[config.mk]
export PLATFORM = asap7
export DESIGN_NAME = bsg_clk_gen_switch_ctrl
export DESIGN_NICKNAME = d
export VERILOG_FILES = /design/src/rtl/bsg_clk_gen_pkg.sv /design/src/rtl/bsg_clk_gen_switch_timer.sv /design/src/rtl/bsg_clk_gen_switch_ctrl.sv
export SDC_FILE = /design/constraint.sdc
export NUM_CORES = 1
export LEC_CHECK = 0
export BUFFER_PORTS_ARGS = -buffer_cell BUFx2_ASAP7_75t_R
export CAP_MARGIN = 20
export CORE_MARGIN = 1
export CORE_UTILIZATION = 40
export CORNER = TC
export CTS_BUF_LIST = BUFx8_ASAP7_75t_R
export DETAILED_ROUTE_END_ITERATION = 8
export PLACE_DENSITY = 0.63
export SLEW_MARGIN = 10
export SYNTH_ARGS = -nofsm -noshare
export SYNTH_HDL_FRONTEND = slang
export SYNTH_SLANG_ARGS = --single-unit
[constraint.sdc]
# times in ps, capacitances in fF
create_clock -name clk_i -period 430 [get_ports clk_i]
set_clock_uncertainty 15 [all_clocks]
set_input_delay 86 -clock clk_i [delete_from_list [all_inputs] [get_ports clk_i]]
set_output_delay 86 -clock clk_i [all_outputs]
set_load 3 [all_outputs]
[src/rtl/bsg_clk_gen_pkg.sv]
// Shared types and helpers for the clock-generator cluster: select encodings,
// switch-controller FSM states and a safe ceil-log2.
package bsg_clk_gen_pkg;

   typedef enum logic [1:0] {
      OSC = 2'b00,
      DS  = 2'b01,
      EXT = 2'b10,
      OFF = 2'b11
   } clk_sel_e;

   typedef enum logic [2:0] {
      IDLE,
      GATE,
      ORST,
      SETTLE,
      DONE
   } switch_state_e;

   function automatic int unsigned safe_clog2(input int unsigned x);
      return (x <= 1) ? 1 : $clog2(x);
   endfunction

   function automatic int unsigned max3(input int unsigned a, input int unsigned b,
                                        input int unsigned c);
      int unsigned m;
      m = (a > b) ? a : b;
      return (m > c) ? m : c;
   endfunction

endpackage

[src/rtl/bsg_clk_gen_switch_timer.sv]
// Loadable down-counter shared by the GATE/ORST/SETTLE intervals; holds at zero.
module bsg_clk_gen_switch_timer #(
   parameter int unsigned width_p = 8
) (
   input  logic               clk_i,
   input  logic               reset_i,
   input  logic               load_i,
   input  logic [width_p-1:0] load_val_i,
   output logic               zero_o
);

   logic [width_p-1:0] cnt_r;

   always_ff @(posedge clk_i) begin
      if (reset_i)
         cnt_r <= '0;
      else if (load_i)
         cnt_r <= load_val_i;
      else if (cnt_r != '0)
         cnt_r <= cnt_r - width_p'(1);
   end

   assign zero_o = (cnt_r == '0);

endmodule

[src/rtl/bsg_clk_gen_switch_ctrl.sv]
// Glitch-safe per-channel clock-select sequencer (gate -> optional osc reset -> settle).
// Oscillator-reset support is built only when BSG_CLK_GEN_SWITCH_CTRL_OSC_RESET_EN is defined.
module bsg_clk_gen_switch_ctrl
   import bsg_clk_gen_pkg::*;
#(
   parameter int unsigned num_clks_p         = 4,
   parameter int unsigned gate_cycles_p      = 16,
   parameter int unsigned osc_reset_cycles_p = 8,
   parameter int unsigned settle_cycles_p    = 64,
   parameter logic [1:0]  reset_sel_p        = 2'b10
) (
   input  logic                                 clk_i,
   input  logic                                 reset_i,
   input  logic                                 v_i,
   output logic                                 ready_and_o,
   input  logic [safe_clog2(num_clks_p)-1:0]    clk_id_i,
   input  logic [1:0]                           sel_i,
   input  logic                                 osc_reset_i,
   input  logic                                 global_disable_i,
   output logic [num_clks_p-1:0][1:0]           sel_o,
   output logic [num_clks_p-1:0]                osc_reset_o,
   output logic                                 busy_o,
   output logic                                 done_v_o
);

   localparam int unsigned id_width_lp = safe_clog2(num_clks_p);
   localparam int unsigned max_cyc_lp  = max3(gate_cycles_p, osc_reset_cycles_p, settle_cycles_p);
   localparam int unsigned tw_lp       = safe_clog2(max_cyc_lp) + 1;

   localparam logic [tw_lp-1:0] gate_ld_lp   = tw_lp'(gate_cycles_p - 1);
   localparam logic [tw_lp-1:0] settle_ld_lp = tw_lp'(settle_cycles_p - 1);

   switch_state_e state_r, state_n;

   logic [id_width_lp-1:0]    id_r;
   logic [1:0]                sel_new_r;
   logic [num_clks_p-1:0][1:0] sel_r;

   logic             in_range, noop, req_orst;
   logic [1:0]       cur_sel;
   logic             accept, gate_off, apply_sel, orst_set, orst_clr;
   logic             tmr_load, tmr_zero;
   logic [tw_lp-1:0] tmr_val;
   logic             latched_orst;

`ifdef BSG_CLK_GEN_SWITCH_CTRL_OSC_RESET_EN
   localparam logic [tw_lp-1:0] orst_ld_lp = tw_lp'(osc_reset_cycles_p - 1);
   logic                  orst_r;
   logic [num_clks_p-1:0] osc_reset_r;

   assign req_orst     = osc_reset_i;
   assign latched_orst = orst_r;
`else
   logic unused_osc_reset;

   assign unused_osc_reset = osc_reset_i;
   assign req_orst         = 1'b0;
   assign latched_orst     = 1'b0;
`endif

   assign in_range = (32'(clk_id_i) < num_clks_p);

   always_comb begin
      cur_sel = reset_sel_p;
      for (int unsigned i = 0; i < num_clks_p; i++)
         if (32'(clk_id_i) == i) cur_sel = sel_r[i];
   end

   // Requests that would not change the channel skip the gate sequence entirely.
   assign noop = !in_range || ((sel_i == cur_sel) && !req_orst);

   bsg_clk_gen_switch_timer #(
      .width_p(tw_lp)
   ) timer (
      .clk_i     (clk_i),
      .reset_i   (reset_i),
      .load_i    (tmr_load),
      .load_val_i(tmr_val),
      .zero_o    (tmr_zero)
   );

   always_ff @(posedge clk_i) begin
      if (reset_i)
         state_r <= IDLE;
      else
         state_r <= state_n;
   end

   always_comb begin
      state_n     = state_r;
      ready_and_o = 1'b0;
      done_v_o    = 1'b0;
      accept      = 1'b0;
      gate_off    = 1'b0;
      apply_sel   = 1'b0;
      orst_set    = 1'b0;
      orst_clr    = 1'b0;
      tmr_load    = 1'b0;
      tmr_val     = '0;
      case (state_r)
         IDLE: begin
            ready_and_o = 1'b1;
            if (v_i) begin
               accept = 1'b1;
               if (noop) begin
                  state_n = DONE;
               end else begin
                  state_n  = GATE;
                  gate_off = 1'b1;
                  tmr_load = 1'b1;
                  tmr_val  = gate_ld_lp;
               end
            end
         end
         GATE: begin
            if (tmr_zero) begin
`ifdef BSG_CLK_GEN_SWITCH_CTRL_OSC_RESET_EN
               if (latched_orst) begin
                  state_n  = ORST;
                  orst_set = 1'b1;
                  tmr_load = 1'b1;
                  tmr_val  = orst_ld_lp;
               end else
`endif
               begin
                  state_n   = SETTLE;
                  apply_sel = 1'b1;
                  tmr_load  = 1'b1;
                  tmr_val   = settle_ld_lp;
               end
            end
         end
`ifdef BSG_CLK_GEN_SWITCH_CTRL_OSC_RESET_EN
         ORST: begin
            if (tmr_zero) begin
               state_n   = SETTLE;
               orst_clr  = 1'b1;
               apply_sel = 1'b1;
               tmr_load  = 1'b1;
               tmr_val   = settle_ld_lp;
            end
         end
`endif
         SETTLE: begin
            if (tmr_zero) state_n = DONE;
         end
         DONE: begin
            done_v_o = 1'b1;
            state_n  = IDLE;
         end
         default: state_n = IDLE;
      endcase
   end

   always_ff @(posedge clk_i) begin
      if (reset_i) begin
         id_r      <= '0;
         sel_new_r <= '0;
         sel_r     <= {num_clks_p{reset_sel_p}};
      end else begin
         if (accept) begin
            id_r      <= clk_id_i;
            sel_new_r <= sel_i;
         end
         for (int unsigned i = 0; i < num_clks_p; i++) begin
            if (gate_off && (32'(clk_id_i) == i)) sel_r[i] <= OFF;
            if (apply_sel && (32'(id_r) == i))    sel_r[i] <= sel_new_r;
         end
      end
   end

`ifdef BSG_CLK_GEN_SWITCH_CTRL_OSC_RESET_EN
   // Oscillators are held in reset from power-up until their first reset request.
   always_ff @(posedge clk_i) begin
      if (reset_i) begin
         orst_r      <= 1'b0;
         osc_reset_r <= '1;
      end else begin
         if (accept) orst_r <= req_orst;
         for (int unsigned i = 0; i < num_clks_p; i++) begin
            if (orst_set && (32'(id_r) == i)) osc_reset_r[i] <= 1'b1;
            if (orst_clr && (32'(id_r) == i)) osc_reset_r[i] <= 1'b0;
         end
      end
   end

   assign osc_reset_o = osc_reset_r;
`else
   assign osc_reset_o = '0;
`endif

   always_comb begin
      for (int unsigned i = 0; i < num_clks_p; i++)
         sel_o[i] = global_disable_i ? OFF : sel_r[i];
   end

   assign busy_o = ~ready_and_o;

endmodule
[asap7_excerpts/config.mk]
# Excerpt of asap7/config.mk
# The design's config.mk overrides what is set with ?=.
export DONT_USE_CELLS          = *x1p*_ASAP7* *xp*_ASAP7*
export DONT_USE_CELLS          += SDF* ICG*
export MIN_ROUTING_LAYER       ?= M2
export MIN_CLK_ROUTING_LAYER   ?= M4
export MAX_ROUTING_LAYER       ?= M7
[asap7_excerpts/tech.lef]
# Excerpt of asap7/lef/asap7_tech_1x_201209.lef
LAYER M2
  TYPE ROUTING ;
  DIRECTION HORIZONTAL ;
  WIDTH 0.018 ;
  PITCH 0.045 0.036 ;
END M2
LAYER M3
  TYPE ROUTING ;
  DIRECTION VERTICAL ;
  PITCH 0.036 ;
  WIDTH 0.018 ;
END M3
LAYER M4
  TYPE ROUTING ;
  DIRECTION HORIZONTAL ;
  PITCH 0.048 ;
  WIDTH 0.024 ;
END M4
LAYER M5
  TYPE ROUTING ;
  DIRECTION VERTICAL ;
  PITCH 0.048 ;
  WIDTH 0.024 ;
END M5
LAYER M6
  TYPE ROUTING ;
  DIRECTION HORIZONTAL ;
  PITCH 0.064 ;
  WIDTH 0.032 ;
END M6
LAYER M7
  TYPE ROUTING ;
  DIRECTION VERTICAL ;
  PITCH 0.064 ;
  WIDTH 0.032 ;
  TYPE ROUTING ;
  DIRECTION VERTICAL ;
END M7
# Excerpt of asap7/lef/asap7sc7p5t_28_R_1x_220121a.lef
SITE asap7sc7p5t
  CLASS CORE ;
  SIZE 0.054 BY 0.270 ;
END asap7sc7p5t
[asap7_excerpts/setRC.tcl]
# Excerpt of asap7/setRC.tcl
# Resistance in kohm and capacitance in fF, per um of wire. Final timing uses extracted values instead.
set_layer_rc -layer M2 -resistance 4.62311E-02 -capacitance 1.84542E-01
set_layer_rc -layer M3 -resistance 3.63251E-02 -capacitance 1.53955E-01
set_layer_rc -layer M4 -resistance 2.03083E-02 -capacitance 1.89434E-01
set_layer_rc -layer M5 -resistance 1.93005E-02 -capacitance 1.71593E-01
set_layer_rc -layer M6 -resistance 1.18619E-02 -capacitance 1.76146E-01
set_layer_rc -layer M7 -resistance 1.25311E-02 -capacitance 1.47030E-01
set_wire_rc -signal -resistance 3.23151E-02 -capacitance 1.73323E-01
set_wire_rc -clock -resistance 5.13971E-02 -capacitance 1.44549E-01
[asap7_excerpts/cells.lib]
/* Excerpt of the cell library that the flow read, with its values unchanged. Cells: for some kinds
   of gate, the type with the most total area after synthesis (run 1). It also covers part of the
   worst setup path after synthesis (run 1). Some of that path's arcs have their delay table, in
   full. Of an arc's conditions, only those that set its delay on the path are kept. Further tables
   are examples, with their first few index points only. All files have the units and conditions of
   the first. Other cells, attributes and tables are omitted. */
/* asap7/lib/NLDM/asap7sc7p5t_AO_RVT_TT_nldm_211120.lib.gz */
library (asap7sc7p5t_AO_RVT_TT_nldm_211120) {
  delay_model : table_lookup;
  capacitive_load_unit (1,ff);
  leakage_power_unit : "1pW";
  time_unit : "1ps";
  voltage_unit : "1V";
  input_threshold_pct_fall : 50;
  input_threshold_pct_rise : 50;
  nom_temperature : 25;
  nom_voltage : 0.7;
  output_threshold_pct_fall : 50;
  output_threshold_pct_rise : 50;
  slew_lower_threshold_pct_fall : 10;
  slew_lower_threshold_pct_rise : 10;
  slew_upper_threshold_pct_fall : 90;
  slew_upper_threshold_pct_rise : 90;
  operating_conditions (PVT_0P7V_25C) {
    process : 1;
    temperature : 25;
    voltage : 0.7;
  }
  cell (AO21x1_ASAP7_75t_R) {
    area : 0.08748;
    leakage_power () {
      value : 121.333;
    }
    pin (Y) {
      direction : output;
      function : "(A1 * A2) + (B)";
    }
    pin (A1) {
      direction : input;
      capacitance : 0.556025;
      rise_capacitance : 0.556025;
      fall_capacitance : 0.547479;
    }
    pin (A2) {
      direction : input;
      capacitance : 0.57002;
      rise_capacitance : 0.57002;
      fall_capacitance : 0.56961;
    }
    pin (B) {
      direction : input;
      capacitance : 0.570737;
      rise_capacitance : 0.56451;
      fall_capacitance : 0.570737;
    }
  }
}
/* asap7/lib/NLDM/asap7sc7p5t_SEQ_RVT_TT_nldm_220123.lib */
library (asap7sc7p5t_SEQ_RVT_TT_nldm_220123) {
  power_lut_template (passive_power_template_7x1) {
    variable_1 : input_transition_time;
  }
  cell (DFFHQNx1_ASAP7_75t_R) {
    area : 0.2916;
    leakage_power () {
      value : 229.737;
    }
    pin (QN) {
      direction : output;
      function : "IQN";
    }
    pin (CLK) {
      direction : input;
      capacitance : 0.474736;
      rise_capacitance : 0.474467;
      fall_capacitance : 0.474736;
      internal_power () {
        when : "(!D * !QN)";
        fall_power (passive_power_template_7x1) {
          index_1 ("5, 10, 20");
          values ( \
            "0.573837, 0.570405, 0.564506" \
          );
        }
      }
    }
    pin (D) {
      direction : input;
      capacitance : 0.558822;
      rise_capacitance : 0.558822;
      fall_capacitance : 0.555706;
    }
    ff (IQN,IQNN) {
      clocked_on : "CLK";
      next_state : "!D";
    }
  }
}
/* asap7/lib/NLDM/asap7sc7p5t_SIMPLE_RVT_TT_nldm_211120.lib.gz */
library (asap7sc7p5t_SIMPLE_RVT_TT_nldm_211120) {
  lu_table_template (delay_template_7x7_x1) {
    variable_1 : input_net_transition;
    variable_2 : total_output_net_capacitance;
  }
  cell (AND3x1_ASAP7_75t_R) {
    area : 0.08748;
    leakage_power () {
      value : 100.76;
    }
    pin (Y) {
      direction : output;
      function : "(A * B * C)";
      timing () {
        related_pin : "C";
        timing_sense : positive_unate;
        timing_type : combinational;
        cell_rise (delay_template_7x7_x1) {
          index_1 ("5, 10, 20, 40, 80, 160, 320");
          index_2 ("0.72, 1.44, 2.88, 5.76, 11.52, 23.04, 46.08");
          values ( \
            "23.3016, 27.0503, 33.5195, 45.324, 68.1895, 113.614, 204.341", \
            "24.2844, 28.0267, 34.4878, 46.3021, 69.1707, 114.61, 205.326", \
            "26.0358, 29.7683, 36.2138, 48.0218, 70.8849, 116.319, 207.043", \
            "28.9377, 32.7618, 39.3041, 51.1692, 74.0579, 119.489, 210.214", \
            "33.3822, 37.2865, 43.9505, 56.0574, 79.0223, 124.483, 215.224", \
            "39.6781, 43.7865, 50.6245, 62.7533, 85.8418, 131.498, 222.377", \
            "48.1156, 52.6303, 59.9047, 72.4038, 95.6326, 141.312, 232.267" \
          );
        }
      }
    }
    pin (A) {
      direction : input;
      capacitance : 0.589755;
      rise_capacitance : 0.589102;
      fall_capacitance : 0.589755;
    }
    pin (B) {
      direction : input;
      capacitance : 0.553015;
      rise_capacitance : 0.553015;
      fall_capacitance : 0.541101;
    }
    pin (C) {
      direction : input;
      capacitance : 0.55229;
      rise_capacitance : 0.55229;
      fall_capacitance : 0.539277;
    }
  }
  cell (NAND2x1_ASAP7_75t_R) {
    area : 0.08748;
    leakage_power () {
      value : 91.2355;
    }
    pin (Y) {
      direction : output;
      function : "(!A) + (!B)";
    }
    pin (A) {
      direction : input;
      capacitance : 0.990183;
      rise_capacitance : 0.990183;
      fall_capacitance : 0.953971;
    }
    pin (B) {
      direction : input;
      capacitance : 0.990331;
      rise_capacitance : 0.988843;
      fall_capacitance : 0.990331;
    }
  }
  cell (OR3x1_ASAP7_75t_R) {
    area : 0.08748;
    pin (Y) {
      direction : output;
      function : "(A) + (B) + (C)";
      timing () {
        related_pin : "B";
        timing_sense : positive_unate;
        timing_type : combinational;
        cell_rise (delay_template_7x7_x1) {
          index_1 ("5, 10, 20, 40, 80, 160, 320");
          index_2 ("0.72, 1.44, 2.88, 5.76, 11.52, 23.04, 46.08");
          values ( \
            "13.835, 16.9088, 22.7416, 34.1775, 56.9089, 102.297, 192.989", \
            "15.564, 18.6326, 24.4727, 35.9151, 58.6513, 104.04, 194.734", \
            "18.5964, 21.6863, 27.5411, 39.0138, 61.7936, 107.149, 197.887", \
            "22.7478, 25.8686, 31.7771, 43.2836, 66.0511, 111.463, 202.177", \
            "28.2969, 31.4438, 37.3344, 48.8049, 71.7245, 117.19, 207.858", \
            "35.3496, 38.7073, 44.6286, 56.1119, 78.9543, 124.601, 215.412", \
            "43.5154, 47.1063, 53.3978, 64.7669, 87.5583, 133.073, 224.447" \
          );
        }
      }
    }
    pin (A) {
      direction : input;
      capacitance : 0.591509;
      rise_capacitance : 0.591509;
      fall_capacitance : 0.589412;
    }
    pin (B) {
      direction : input;
      capacitance : 0.553062;
      rise_capacitance : 0.541743;
      fall_capacitance : 0.553062;
    }
    pin (C) {
      direction : input;
      capacitance : 0.553348;
      rise_capacitance : 0.540973;
      fall_capacitance : 0.553348;
    }
  }
  cell (XOR2x2_ASAP7_75t_R) {
    area : 0.16038;
    pin (Y) {
      direction : output;
      function : "(A * !B) + (!A * B)";
      timing () {
        related_pin : "B";
        timing_sense : negative_unate;
        timing_type : combinational;
        when : "A";
        cell_rise (delay_template_7x7_x1) {
          index_1 ("5, 10, 20, 40, 80, 160, 320");
          index_2 ("1.44, 2.88, 5.76, 11.52, 23.04, 46.08, 92.16");
          values ( \
            "32.5345, 36.3248, 42.84, 54.7157, 77.7193, 123.356, 214.509", \
            "34.2749, 38.0655, 44.5554, 56.4433, 79.4343, 125.095, 216.234", \
            "37.7394, 41.5295, 48.0387, 59.902, 82.9035, 128.555, 219.702", \
            "43.6157, 47.4716, 53.9766, 65.8144, 88.7999, 134.452, 225.6", \
            "52.0016, 55.7896, 62.2897, 74.1808, 97.1982, 142.854, 233.986", \
            "63.9462, 67.7605, 74.2719, 86.1931, 109.219, 154.952, 246.014", \
            "81.2097, 85.0174, 91.5746, 103.507, 126.559, 172.199, 263.328" \
          );
        }
      }
    }
    pin (A) {
      direction : input;
      capacitance : 0.920837;
      rise_capacitance : 0.839147;
      fall_capacitance : 0.920837;
    }
    pin (B) {
      direction : input;
      capacitance : 0.972031;
      rise_capacitance : 0.972031;
      fall_capacitance : 0.964337;
    }
  }
}
-- Word-level counts from Yosys, hierarchy flattened
Index checks and enable logic that the tools add are counted.
- logic and storage cells: 79
- output and inout port bits: 15
- memories kept: 0
- input port bits: 9
- bits in writable memories: 0
- register bits after elaboration: 22
- bits in latches: 0
- bits in read-only memories: 0
- reductions and logical operators: 19
- divide/modulo/power cells: 0
- bitwise operators: 1
- multipliers: 0
- multiplexer cells: 37
- equal/unequal tests: 13
- $add $sub $neg: 1
- magnitude comparators: 0
- shifts and indexed selects: 0
- operators with widths (operator ; number):
    2-bit two-way mux ; 16
    7-bit two-way mux ; 2
    3-bit two-way mux ; 4
    6-bit case mux with 2 select lines ; 1
    2-bit nonzero test ; 5
    1-bit two-way mux ; 9
    3-bit case mux with 3 select lines ; 1
    2-bit == test, second input constant ; 4
    1-bit logical AND ; 8
    4-bit two-way mux ; 2
    7-bit logical NOT ; 1
    7-bit nonzero test ; 1
    7-bit by 1-bit subtractor with 7-bit output, second input constant ; 1
    6-bit two-way mux ; 1
    2-bit by 1-bit == test with 1-bit output, second input constant ; 2
    2-bit logical NOT ; 2
    2-bit by 1-bit != test with 1-bit output, second input constant ; 2
    3-bit by 1-bit == test with 1-bit output, second input constant ; 1
    3-bit by 2-bit == test with 1-bit output, second input constant ; 1
    3-bit == test, second input constant ; 1
    3-bit logical NOT ; 1
    3-bit AND reduction ; 1
    2-bit == test ; 1
    2-bit != test, second input constant ; 1
    other kinds (2) ; 2

-- Logic depth before layout (Yosys ltp)
Gate-level depths: netlist (run 1).
- depth in word-level cells: 12
- gate-level depth with buffers: 9

-- Hierarchy
A second synthesis (run 1) with hierarchy kept.
- cell total of the unflattened synthesis: 160
- area, all modules: 19.800 sq um
- by module, submodules not included (module ; area an instance (sq um) ; times used ; seq. area each (sq um) ; cells each):
    bsg_clk_gen_switch_ctrl ; 13.676 ; 1 ; 4.374 ; 117
    bsg_clk_gen_switch_timer ; 6.124 ; 1 ; 2.041 ; 43

-- Least setup slack after synthesis (run 1)
Ideal clock, no wire load.
- path type: input to register
- start point: in clk_id_i[0]
- end point: reg timer.cnt_r[6]
- slack: 130.3 ps
- stages: 7
- arrival: 264.2 ps
- required time: 394.5 ps
- cell sequence: AND2x2 AO21x1 XOR2x2 AND3x1 OR3x1 BUFx6f AND4x2
- longest elaborated chain between the ends: 10
- RTL lines (what ; RTL line ; RTL):
    start: declaration ; bsg_clk_gen_switch_ctrl.sv:16 ; input logic [safe_clog2(num_clks_p)-1:0] clk_id_i,
    2-bit logical NOT ; bsg_clk_gen_switch_ctrl.sv:66 ; if (32'(clk_id_i) == i) cur_sel = sel_r[i];
    2-bit two-way mux (3 in a row) ; bsg_clk_gen_switch_ctrl.sv:66 ;
    2-bit two-way mux * ; bsg_clk_gen_switch_ctrl.sv:66 ;
    2-bit == test * ; bsg_clk_gen_switch_ctrl.sv:70 ; assign noop = !in_range || ((sel_i == cur_sel) && !req_orst);
    1-bit two-way mux * ; bsg_clk_gen_switch_ctrl.sv:105 ; if (noop) begin
    1-bit two-way mux * ; bsg_clk_gen_switch_ctrl.sv:103 ; if (v_i) begin
    1-bit case mux with 2 select lines * ; bsg_clk_gen_switch_ctrl.sv:100 ; case (state_r)
    7-bit two-way mux / 2-bit nonzero test (equally long branches) ; - ;
    end signal: assignment ; bsg_clk_gen_switch_timer.sv:18 ; cnt_r <= load_val_i;
    end signal: assignment ; bsg_clk_gen_switch_timer.sv:20 ; cnt_r <= cnt_r - width_p'(1);
    end: declaration ; bsg_clk_gen_switch_timer.sv:12 ; logic [width_p-1:0] cnt_r;
Mark *: on every way between the ends. The rest lies on a longest branch, timed or not.
A chain may end at the register's enable or synchronous reset.

-- Worst setup path after layout (run 1)
- start point: reg state_r[0]
- end point: out busy_o
- longest elaborated chain between the ends: 3
- RTL lines (what ; RTL line ; RTL):
    start: declaration ; bsg_clk_gen_switch_ctrl.sv:33 ; switch_state_e state_r, state_n;
    start signal: assignment ; bsg_clk_gen_switch_ctrl.sv:86 ; state_r <= state_n;
    3-bit logical NOT ; bsg_clk_gen_switch_ctrl.sv:100 ;
    1-bit two-way mux ; bsg_clk_gen_switch_ctrl.sv:100 ;
    1-bit inverter ; bsg_clk_gen_switch_ctrl.sv:197 ; assign busy_o = ~ready_and_o;
    end: declaration ; bsg_clk_gen_switch_ctrl.sv:22 ; output logic busy_o,
Every way passes these cells.

-- The excerpt's cells in the synthesized netlist (run 1)
- cells by type (cell ; number ; area of all instances (sq um)):
    DFFHQNx1 ; 22 ; 6.415
    NAND2x1 ; 15 ; 1.312
    AND3x1 ; 13 ; 1.137
    AO21x1 ; 11 ; 0.962
    OR3x1 ; 10 ; 0.875
    XOR2x2 ; 4 ; 0.642
    other types (20) ; 77 ; 7.669
    total ; 152 ; 19.012

-- Slew, load and delay along the worst setup path after synthesis (run 1)
Ideal clock, no wire load.
- path type: input to register
- arrival at the input port: 86.0 ps
- arcs (cell ; pins ; transitions ; slew at the input (ps) ; fanout ; output load (fF) ; cell delay (ps) ; output arrival (ps)):
    AND2x2 ; B to Y ; fall to fall ; 0.0 ; 1 ; 0.57 ; 15.5 ; 101.5
    AO21x1 ; B to Y ; fall to fall ; 7.7 ; 1 ; 0.96 ; 22.5 ; 124.0
    XOR2x2 ; B to Y ; fall to rise ; 11.9 ; 3 ; 1.69 ; 35.6 ; 159.6
    AND3x1 ; C to Y ; rise to rise ; 13.8 ; 3 ; 1.60 ; 29.4 ; 189.0
    OR3x1 ; B to Y ; rise to rise ; 20.2 ; 1 ; 1.20 ; 20.7 ; 209.7
    BUFx6f ; A to Y ; rise to rise ; 14.0 ; 7 ; 6.05 ; 20.4 ; 230.0
    AND4x2 ; C to Y ; rise to rise ; 13.2 ; 1 ; 0.56 ; 34.2 ; 264.2
- arrival: 264.2 ps
- required time: 394.5 ps
- slack: 130.3 ps

==> metrics.cfg, run 1 <==
[run_status]
status = finished clean

[power_and_ir_drop]
fin_total_pwr_uw = 250.4
power_density_nw_per_um2 = 11770
leakagePower_nw = 17.15
vdd_drop_max_mv = 2.059

[worst_hold_path]
hp-class = register to register

[sta]
max_freq_ghz = 3.049
hold_ws_ps = 48.32
fin_crit_sh_pct = 76.28
period_minus_slack_ps = 328.0
finalSetupViolCount = 0
rsz0062_at_grt = no
hold_viol = 0
slew_headroom_pct = 69.01
tns_ps = 0
worst_pin_slew_ps = 99.18
report.final.slew_viol_count = 0

[logic_synthesis]
synth.top_cell.area_share_pct = 33.74
ys_ff_latch = 22
syn_avg_cell_area_sq_um = 0.1251
netlist_instances = 152
seq_area_frac_synth_pct = 33.74
yosysTopAreaCell = DFFHQNx1
ys_warn_count = 1
syn_area_sq_um = 19.01
ys_top_cells_by_area = DFFHQNx1, NAND2x1, AND3x1
synth_cell_types = 26

[place]
gp_congestion = 0.5025
place_area_sq_um = 20.75
portBuffers = 18
dp_hpwl_microns = 268.9

[clock_network]
hold_buffers = 0
cts-root-buf = BUFx8
insertion_delay_ps = 45
cts_resized = 0
cts_buffers = 3
cts_setup_buffers = 0
clkTransAtPathRegs_ps = 16
cts_tree = built
clock_path_buffers = 2
cts.sinks = 22
h-tree-depth = 1

[grt]
grt_overflow = 0
grtUsagem4_pct = 2.220
grt.total_usage_pct = 5.870
use_m3_pct = 11.59
grt_start_max_net_pins = 14
grt_pass1_wl_microns = 586
grt_use_m2_pct = 12.82
grt_busiest_layer = M2
grt_pass1_vias = 1307

[critical_path]
path_cells = AND3x1 -> INVx1 -> BUFx2
critPathSlowestCell = DFFHQNx1
crit_fanout = 8
critPathRequiredTime_ps = 329
path_delay_family = flip-flops
critical_path_class = register to primary output
reg2reg_slack_ps = 135
worst_setup_path_start_kind = register
endpoint_kind = primary output
crit_buf_inv = 2
critPathMaxStageDelay_ps = 78
critical_path_arrival_ps = 227

[die]
rows = 25
coreArea_sq_um = 46.29
dieHeight_microns = 8.894
initial_core_util_pct = 41.07
dieArea_sq_um = 79.10
die_w_microns = 8.894
boundaryPins = 24

[detailed_routing]
vias_per_cell = 6.260
remaining_drc_errors = 0
routedWlPerCell_microns = 1.600
num_vias = 1346
ant_nets = 0
dr.pass1.iters = 3
drt_iter0_drc = 31
wl_microns = 344

[layout]
fillCellCount = 250
final_area_sq_um = 21.27
fin_nets = 176
final_common_cell = DFFHQNx1
drive_above_1_share_pct = 30.91
mostFrequentLayoutCells = DFFHQNx1, BUFx2, NAND2x1
diodes = 0
synthToLayoutAreaGrowth_pct = 11.89

[job]
cap_viol_max_count = 0

==> synth_stat cells <==
library cell,number
DFFHQNx1,22
NAND2x1,15
INVx1,14
AND3x1,13
AO21x1,11
OR3x1,10
AND2x2,8
AOI21x1,8
AND4x1,6
BUFx2,6
OA211x2,6
BUFx6f,5
AND4x2,4
AOI211x1,4
XOR2x2,4
NOR2x1,3
OA21x2,2
OAI21x1,2
XNOR2x2,2
AND3x2,1
AND5x1,1
AOI221x1,1
INVx2,1
NAND2x2,1
OR2x2,1
TIELOx1,1
==> report_power, final <==
group / total (mW) / internal [mW] / switching [mW] / leakage [nW]
Clock: 0.0419 / 0.0238 / 0.0181 / 0.716
Sequential: 0.100 / 0.0845 / 0.0156 / 4.89
Combinational: 0.108 / 0.0534 / 0.0550 / 11.5
Total: 0.250 / 0.162 / 0.0887 / 17.1
==> layout make-up <==
type	instances	area (sq um)	area share (%)
inverter	15	0.6707	3.153
tie	4	0.1750	0.8225
timing repair buffer	18	1.312	6.169
clock buffer	3	0.5249	2.467
tap	50	1.458	6.854
multi-input combinational	103	10.72	50.38
sequential	22	6.415	30.16
==> stage by stage <==
step / utilization (%) / std cells / setup WS, ps
2_1_floorplan: - / 155 / 130.3
4_1_cts: 45.95 / 215 / 101.9
3_5_place_dp: 44.82 / 212 / 77.56
5_1_grt: 45.95 / 215 / 91.23
6_report: 45.95 / 215 / 102.0
3_3_place_gp: 44.82 / 212 / 78.12
==> tightest hold or removal path: stages (launching register included) <==
cell      delay, ps
DFFHQNx1         52
INVx1             9
AND4x2           16
==> worst paths after layout <==
path | from | end | cells after the start
max | state_r[0]$_SDFFE_PP0P_ | busy_o | 3
min | timer.cnt_r[6]$_SDFFE_PP0P_ | timer.cnt_r[6]$_SDFFE_PP0P_ | 2
max reg2reg | sel_r[7]$_SDFFE_PP1P_ | timer.cnt_r[6]$_SDFFE_PP0P_ | 6
min reg2reg | timer.cnt_r[6]$_SDFFE_PP0P_ | timer.cnt_r[6]$_SDFFE_PP0P_ | 2
==> flip-flops by register name, summed over array words and instances, names as in the netlist <==
name and count:
sel_r 8, timer.cnt_r 7, state_r 3, id_r 2, sel_new_r 2
==> per-layer routing <==
layer,up-vias,wire length (microns)
M1,544,-
M2,729,140
M3,56,165
M4,17,25
M5,0,12
M6,0,0
M7,-,0
==> cell families after synthesis <==
logic type             after synthesis  share of synthesized area (%)
AO/OA/AOI/OAI                       34                          20.71
XOR/XNOR                             6                          5.061
buffers and inverters               26                          9.663
flip-flops                          22                          33.74
other                                1                         0.2301
AND/OR/NAND/NOR                     63                          30.60
Power figures use the tool's default switching activity.
==> inputs of run 2 (changes only) <==
==> constraint.sdc (replaced) <==
# times in ps, capacitances in fF
create_clock -name clk_i -period 310 [get_ports clk_i]
set_clock_uncertainty 15 [all_clocks]
set_input_delay 62 -clock clk_i [delete_from_list [all_inputs] [get_ports clk_i]]
set_output_delay 62 -clock clk_i [all_outputs]
set_load 3 [all_outputs]
==> metrics.cfg, run 2 (synthesis gave the netlist of run 1 again) <==
[grt]
grt_overflow = 0  ; unchanged
grt_start_max_net_pins = 14  ; unchanged
grt_pass1_wl_microns = 585  ; was 586 microns
grt.total_usage_pct = 5.815  ; was 5.870%
grt_pass1_vias = 1364  ; was 1307

[die]
rows = 25  ; unchanged
coreArea_sq_um = 46.29  ; unchanged
boundaryPins = 24  ; unchanged
die_w_microns = 8.894  ; unchanged
dieArea_sq_um = 79.10  ; unchanged
initial_core_util_pct = 41.07  ; unchanged
dieHeight_microns = 8.894  ; unchanged

[layout]
final_common_cell = DFFHQNx1  ; unchanged
largest-register = sel_r  ; unchanged
mostFrequentLayoutCells = DFFHQNx1, BUFx2, NAND2x1  ; unchanged
reg.largest.list = sel_r: 8 flops, timer.cnt_r: 7 flops, state_r: 3 flops  ; unchanged
drive_above_1_share_pct = 34.48  ; was 30.91%
layout.cells.non_filler = 224  ; was 215
diodes = 0  ; unchanged
synthToLayoutAreaGrowth_pct = 16.49  ; was 11.89%
largest_reg_flops = 8  ; unchanged
fin_nets = 184  ; was 176

[sta]
max_freq_ghz = 3.558
slew_headroom_pct = 70.32  ; was 69.01%
fin_crit_sh_pct = 90.66
hold_viol = 0  ; unchanged
period_minus_slack_ps = 281.0
tns_ps = 0  ; unchanged
rsz0062_at_grt = no  ; unchanged
finalSetupViolCount = 0  ; unchanged
worst_pin_slew_ps = 94.97  ; was 99.18 ps
report.final.slew_viol_count = 0  ; unchanged

[place]
gp_congestion = 0.5110  ; was 0.5025
place_inst = 220  ; was 212
dp_hpwl_microns = 274.4  ; was 268.9 microns
portBuffers = 18  ; unchanged

[detailed_routing]
ant_nets = 0  ; unchanged
routedWlPerCell_microns = 1.580  ; was 1.600 microns
dr.pass1.iters = 2  ; was 3
drt_iter0_drc = 46  ; was 31
num_vias = 1403  ; was 1346
wl_microns = 354  ; was 344 microns
vias_per_cell = 6.263  ; was 6.260
remaining_drc_errors = 0  ; unchanged

[worst_hold_path]
hp-class = input port to register  ; was register to register

[clock_network]
cts_setup_buffers = 0  ; unchanged
hold_buffers = 0  ; unchanged
cts_resized = 0  ; unchanged
clock_path_buffers = 2  ; unchanged
cts.sinks = 22  ; unchanged
clkTransAtPathRegs_ps = 16  ; about the same
cts_tree = built  ; unchanged
insertion_delay_ps = 45  ; about the same
cts-root-buf = BUFx8  ; unchanged
h-tree-depth = 1  ; unchanged
cts_buffers = 3  ; unchanged

[critical_path]
worst_setup_path_start_kind = register  ; unchanged
critical_path_class = register to register  ; was register to primary output
critical_path_arrival_ps = 298  ; was 227 ps
crit_fanout = 6  ; was 8
endpoint_kind = register  ; was primary output
critPathRequiredTime_ps = 327  ; was 329 ps

[power_and_ir_drop]
fin_total_pwr_uw = 368.8  ; was 250.4 uW
leakagePower_nw = 18.46  ; was 17.15 nW
vdd_drop_max_mv = 3.084  ; was 2.059 mV
power_density_nw_per_um2 = 16650  ; was 11770 nW/um^2

[run_status]
status = finished clean  ; unchanged

[job]
cap_viol_max_count = 0  ; unchanged

==> run 2: worst paths after layout <==
check                         startpoint                           to  slack [ps]  depth (start not counted)
max          timer.cnt_r[2]$_SDFFE_PP0P_        sel_r[0]$_SDFFE_PP0P_          29                          6
min reg2reg  timer.cnt_r[6]$_SDFFE_PP0P_  timer.cnt_r[6]$_SDFFE_PP0P_          48                          2
min                             sel_i[0]    sel_new_r[0]$_SDFFE_PP0P_          39                          2
max reg2reg  timer.cnt_r[2]$_SDFFE_PP0P_        sel_r[0]$_SDFFE_PP0P_          29                          6
==> run 2: report_power, final <==
part           internal, mW  switching, mW
combinational        0.0814         0.0843
sequential            0.117         0.0157
clock                0.0438         0.0265
total                 0.242          0.127
==> run 2: metal layers <==
metal,wire (microns),track usage (%),share of wire [%]
M2,145,12.12,41
M3,175,12.29,49
M4,21,1.797,5.9
M5,12,1.883,3.4
M6,0,0,0
M7,0,0,0
==> run 2: worst max-delay path, cell delays in order, from the launching register on <==
cell,delay (ps)
DFFHQNx1,61
AND4x2,51
AND5x1,54
AND3x2,39
INVx1,13
AND3x1,20
AOI211x1,14
==> run 2: final cells by class <==
type,count,area [sq um]
fill,265,24.14
multi-input combinational,103,10.72
sequential,22,6.415
timing repair buffer,26,2.012
tap,50,1.458
clock buffer,4,0.6998
inverter,15,0.6707
tie,4,0.1750
==> run 2: through the flow <==
stage | worst slack [ps] | cell area (sq um) | util, % | hold WS, ps
finish | 28.97 | 22.15 | 47.84 | 39.20
global route | 19.90 | 22.15 | 47.84 | 38.77
detailed placement | 4.756 | 21.45 | 46.33 | 47.98
global placement | 7.353 | 21.45 | 46.33 | 46.99
floorplan | 30.66 | 19.14 | - | 45.78
CTS | 30.34 | 22.15 | 47.84 | 38.56
==> inputs of run 3 (changes only) <==
==> constraint.sdc (replaced) <==
# times in ps, capacitances in fF
create_clock -name clk_i -period 310 [get_ports clk_i]
set_clock_uncertainty 15 [all_clocks]
set_input_delay 31 -clock clk_i [delete_from_list [all_inputs] [get_ports clk_i]]
set_output_delay 31 -clock clk_i [all_outputs]
set_load 3 [all_outputs]
==> metrics.cfg, run 3 (synthesis gave the netlist of run 1 again) <==
[layout]
largest-register = sel_r  ; unchanged
synthToLayoutAreaGrowth_pct = 15.03  ; was 16.49%
mostFrequentLayoutCells = DFFHQNx1, BUFx2, NAND2x1  ; unchanged
final_common_cell = DFFHQNx1  ; unchanged
final_area_sq_um = 21.87  ; was 22.15 sq um
layout.cells.non_filler = 222  ; was 224
fin_util_pct = 47.24  ; was 47.84%
drive_above_1_share_pct = 33.72  ; was 34.48%
fin_nets = 182  ; was 184
reg.largest.list = sel_r: 8 flops, timer.cnt_r: 7 flops, state_r: 3 flops  ; unchanged
largest_reg_flops = 8  ; unchanged
diodes = 0  ; unchanged

[clock_network]
cts_buffers = 3  ; unchanged
insertion_delay_ps = 45  ; about the same
clkTransAtPathRegs_ps = 17  ; was 16 ps
hold_buffers = 0  ; unchanged
cts-root-buf = BUFx8  ; unchanged
cts.sinks = 22  ; unchanged
clock_path_buffers = 2  ; unchanged
cts_resized = 0  ; unchanged
cts_setup_buffers = 0  ; unchanged
cts_tree = built  ; unchanged
h-tree-depth = 1  ; unchanged

[worst_hold_path]
hp-class = input port to register  ; unchanged

[detailed_routing]
wl_microns = 349  ; was 354 microns
num_vias = 1323  ; was 1403
drt_iter0_drc = 26  ; was 46
ant_nets = 0  ; unchanged
wl_m3_microns = 175  ; unchanged
m4WireLength_microns = 19  ; was 21 microns
routedWlPerCell_microns = 1.572  ; was 1.580 microns
remaining_drc_errors = 0  ; unchanged
m2_length_microns = 146  ; was 145 microns
dr.pass1.iters = 2  ; unchanged
vias_per_cell = 5.959  ; was 6.263

[place]
place_area_sq_um = 21.27  ; was 21.45 sq um
dp_hpwl_microns = 272.7  ; was 274.4 microns
place_inst = 218  ; was 220
pre_cts_ws_ps = 26.83  ; was 4.756 ps
gp_congestion = 0.5166  ; was 0.5110
portBuffers = 18  ; unchanged

[sta]
worst_pin_slew_ps = 92.69  ; was 94.97 ps
report.final.slew_viol_count = 0  ; unchanged
hold_ws_ps = 2.516  ; was 39.20 ps
rsz0062_at_grt = no  ; unchanged
fin_crit_sh_pct = 90.19  ; was 90.66%
period_minus_slack_ps = 279.6  ; was 281.0 ps
hold_viol = 0  ; unchanged
max_freq_ghz = 3.577  ; was 3.558 GHz
slew_headroom_pct = 71.03  ; was 70.32%
final.setup.worst_slack_ps = 30.40  ; was 28.97 ps
tns_ps = 0  ; unchanged
finalSetupViolCount = 0  ; unchanged

[critical_path]
critPathLaunch = timer.cnt_r[2]$_SDFFE_PP0P_  ; unchanged
cp-endpoint = sel_r[0]$_SDFFE_PP0P_  ; unchanged
crit_fanout = 6  ; unchanged
critical_path_class = register to register  ; unchanged
endpoint_kind = register  ; unchanged
critPathRequiredTime_ps = 327  ; about the same
reg2reg_slack_ps = 30  ; was 29 ps
reg2regPathDepth = 6  ; unchanged
worst_setup_path_start_kind = register  ; unchanged
reg2reg_from = timer.cnt_r[2]$_SDFFE_PP0P_  ; unchanged
critical_path_arrival_ps = 297  ; was 298 ps
timing.rr.end = sel_r[0]$_SDFFE_PP0P_  ; unchanged

[grt]
grt_start_max_net_pins = 14  ; unchanged
grt.total_usage_pct = 5.607  ; was 5.815%
grt_overflow = 0  ; unchanged
grt_pass1_wl_microns = 560  ; was 585 microns
grt_pass1_vias = 1320  ; was 1364

[die]
boundaryPins = 24  ; unchanged
initial_core_util_pct = 41.07  ; unchanged
coreArea_sq_um = 46.29  ; unchanged
dieArea_sq_um = 79.10  ; unchanged
die_w_microns = 8.894  ; unchanged
rows = 25  ; unchanged
dieHeight_microns = 8.894  ; unchanged

[job]
cap_viol_max_count = 0  ; unchanged

[power_and_ir_drop]
vdd_drop_max_mv = 2.755  ; was 3.084 mV
power_density_nw_per_um2 = 16500  ; was 16650 nW/um^2
leakagePower_nw = 18.10  ; was 18.46 nW
fin_total_pwr_uw = 360.9  ; was 368.8 uW

[run_status]
status = finished clean  ; unchanged

run 3: final cells by class:
type	instances	area, sq um
Sequential cell	22	6.415
Tap cell	50	1.458
Fill cell	272	24.42
Multi-Input combinational cell	103	10.72
Clock buffer	3	0.5249
Timing Repair Buffer	24	1.837
Tie cell	4	0.1750
Clock inverter	1	0.07290
Inverter	15	0.6707
run 3: worst min-delay path by stage:
stage / start / cells past startpoint / end / slack, ps
finish: reset_i / 2 / timer.cnt_r[1]$_SDFFE_PP0P_ / 3
detailed placement: timer.cnt_r[6]$_SDFFE_PP0P_ / 2 / timer.cnt_r[6]$_SDFFE_PP0P_ / 48
floorplan: clk_id_i[0] / 1 / id_r[0]$_SDFFE_PP0P_ / 35
CTS: reset_i / 2 / timer.cnt_r[1]$_SDFFE_PP0P_ / 2
global route: reset_i / 2 / timer.cnt_r[1]$_SDFFE_PP0P_ / 3
global placement: timer.cnt_r[6]$_SDFFE_PP0P_ / 2 / timer.cnt_r[6]$_SDFFE_PP0P_ / 47
run 3: per-layer routing:
metal	GRT usage (%)	vias up	part of all wire, %
M1	-	557	-
M2	11.90	710	42
M3	11.63	42	50
M4	1.744	14	5.4
M5	1.827	0	2.3
M6	0	0	0
M7	0	-	0
run 3: report_power, final:
part	internal, mW	switching [mW]
clock	0.0344	0.0281
sequential	0.117	0.0153
combinational	0.0810	0.0853
run 3: critical path, cell delays in order (launching register included):
cell	delay, ps
DFFHQNx1	61
AND4x2	51
AND5x1	53
AND3x2	38
INVx1	13
AND3x1	19
AOI211x1	14
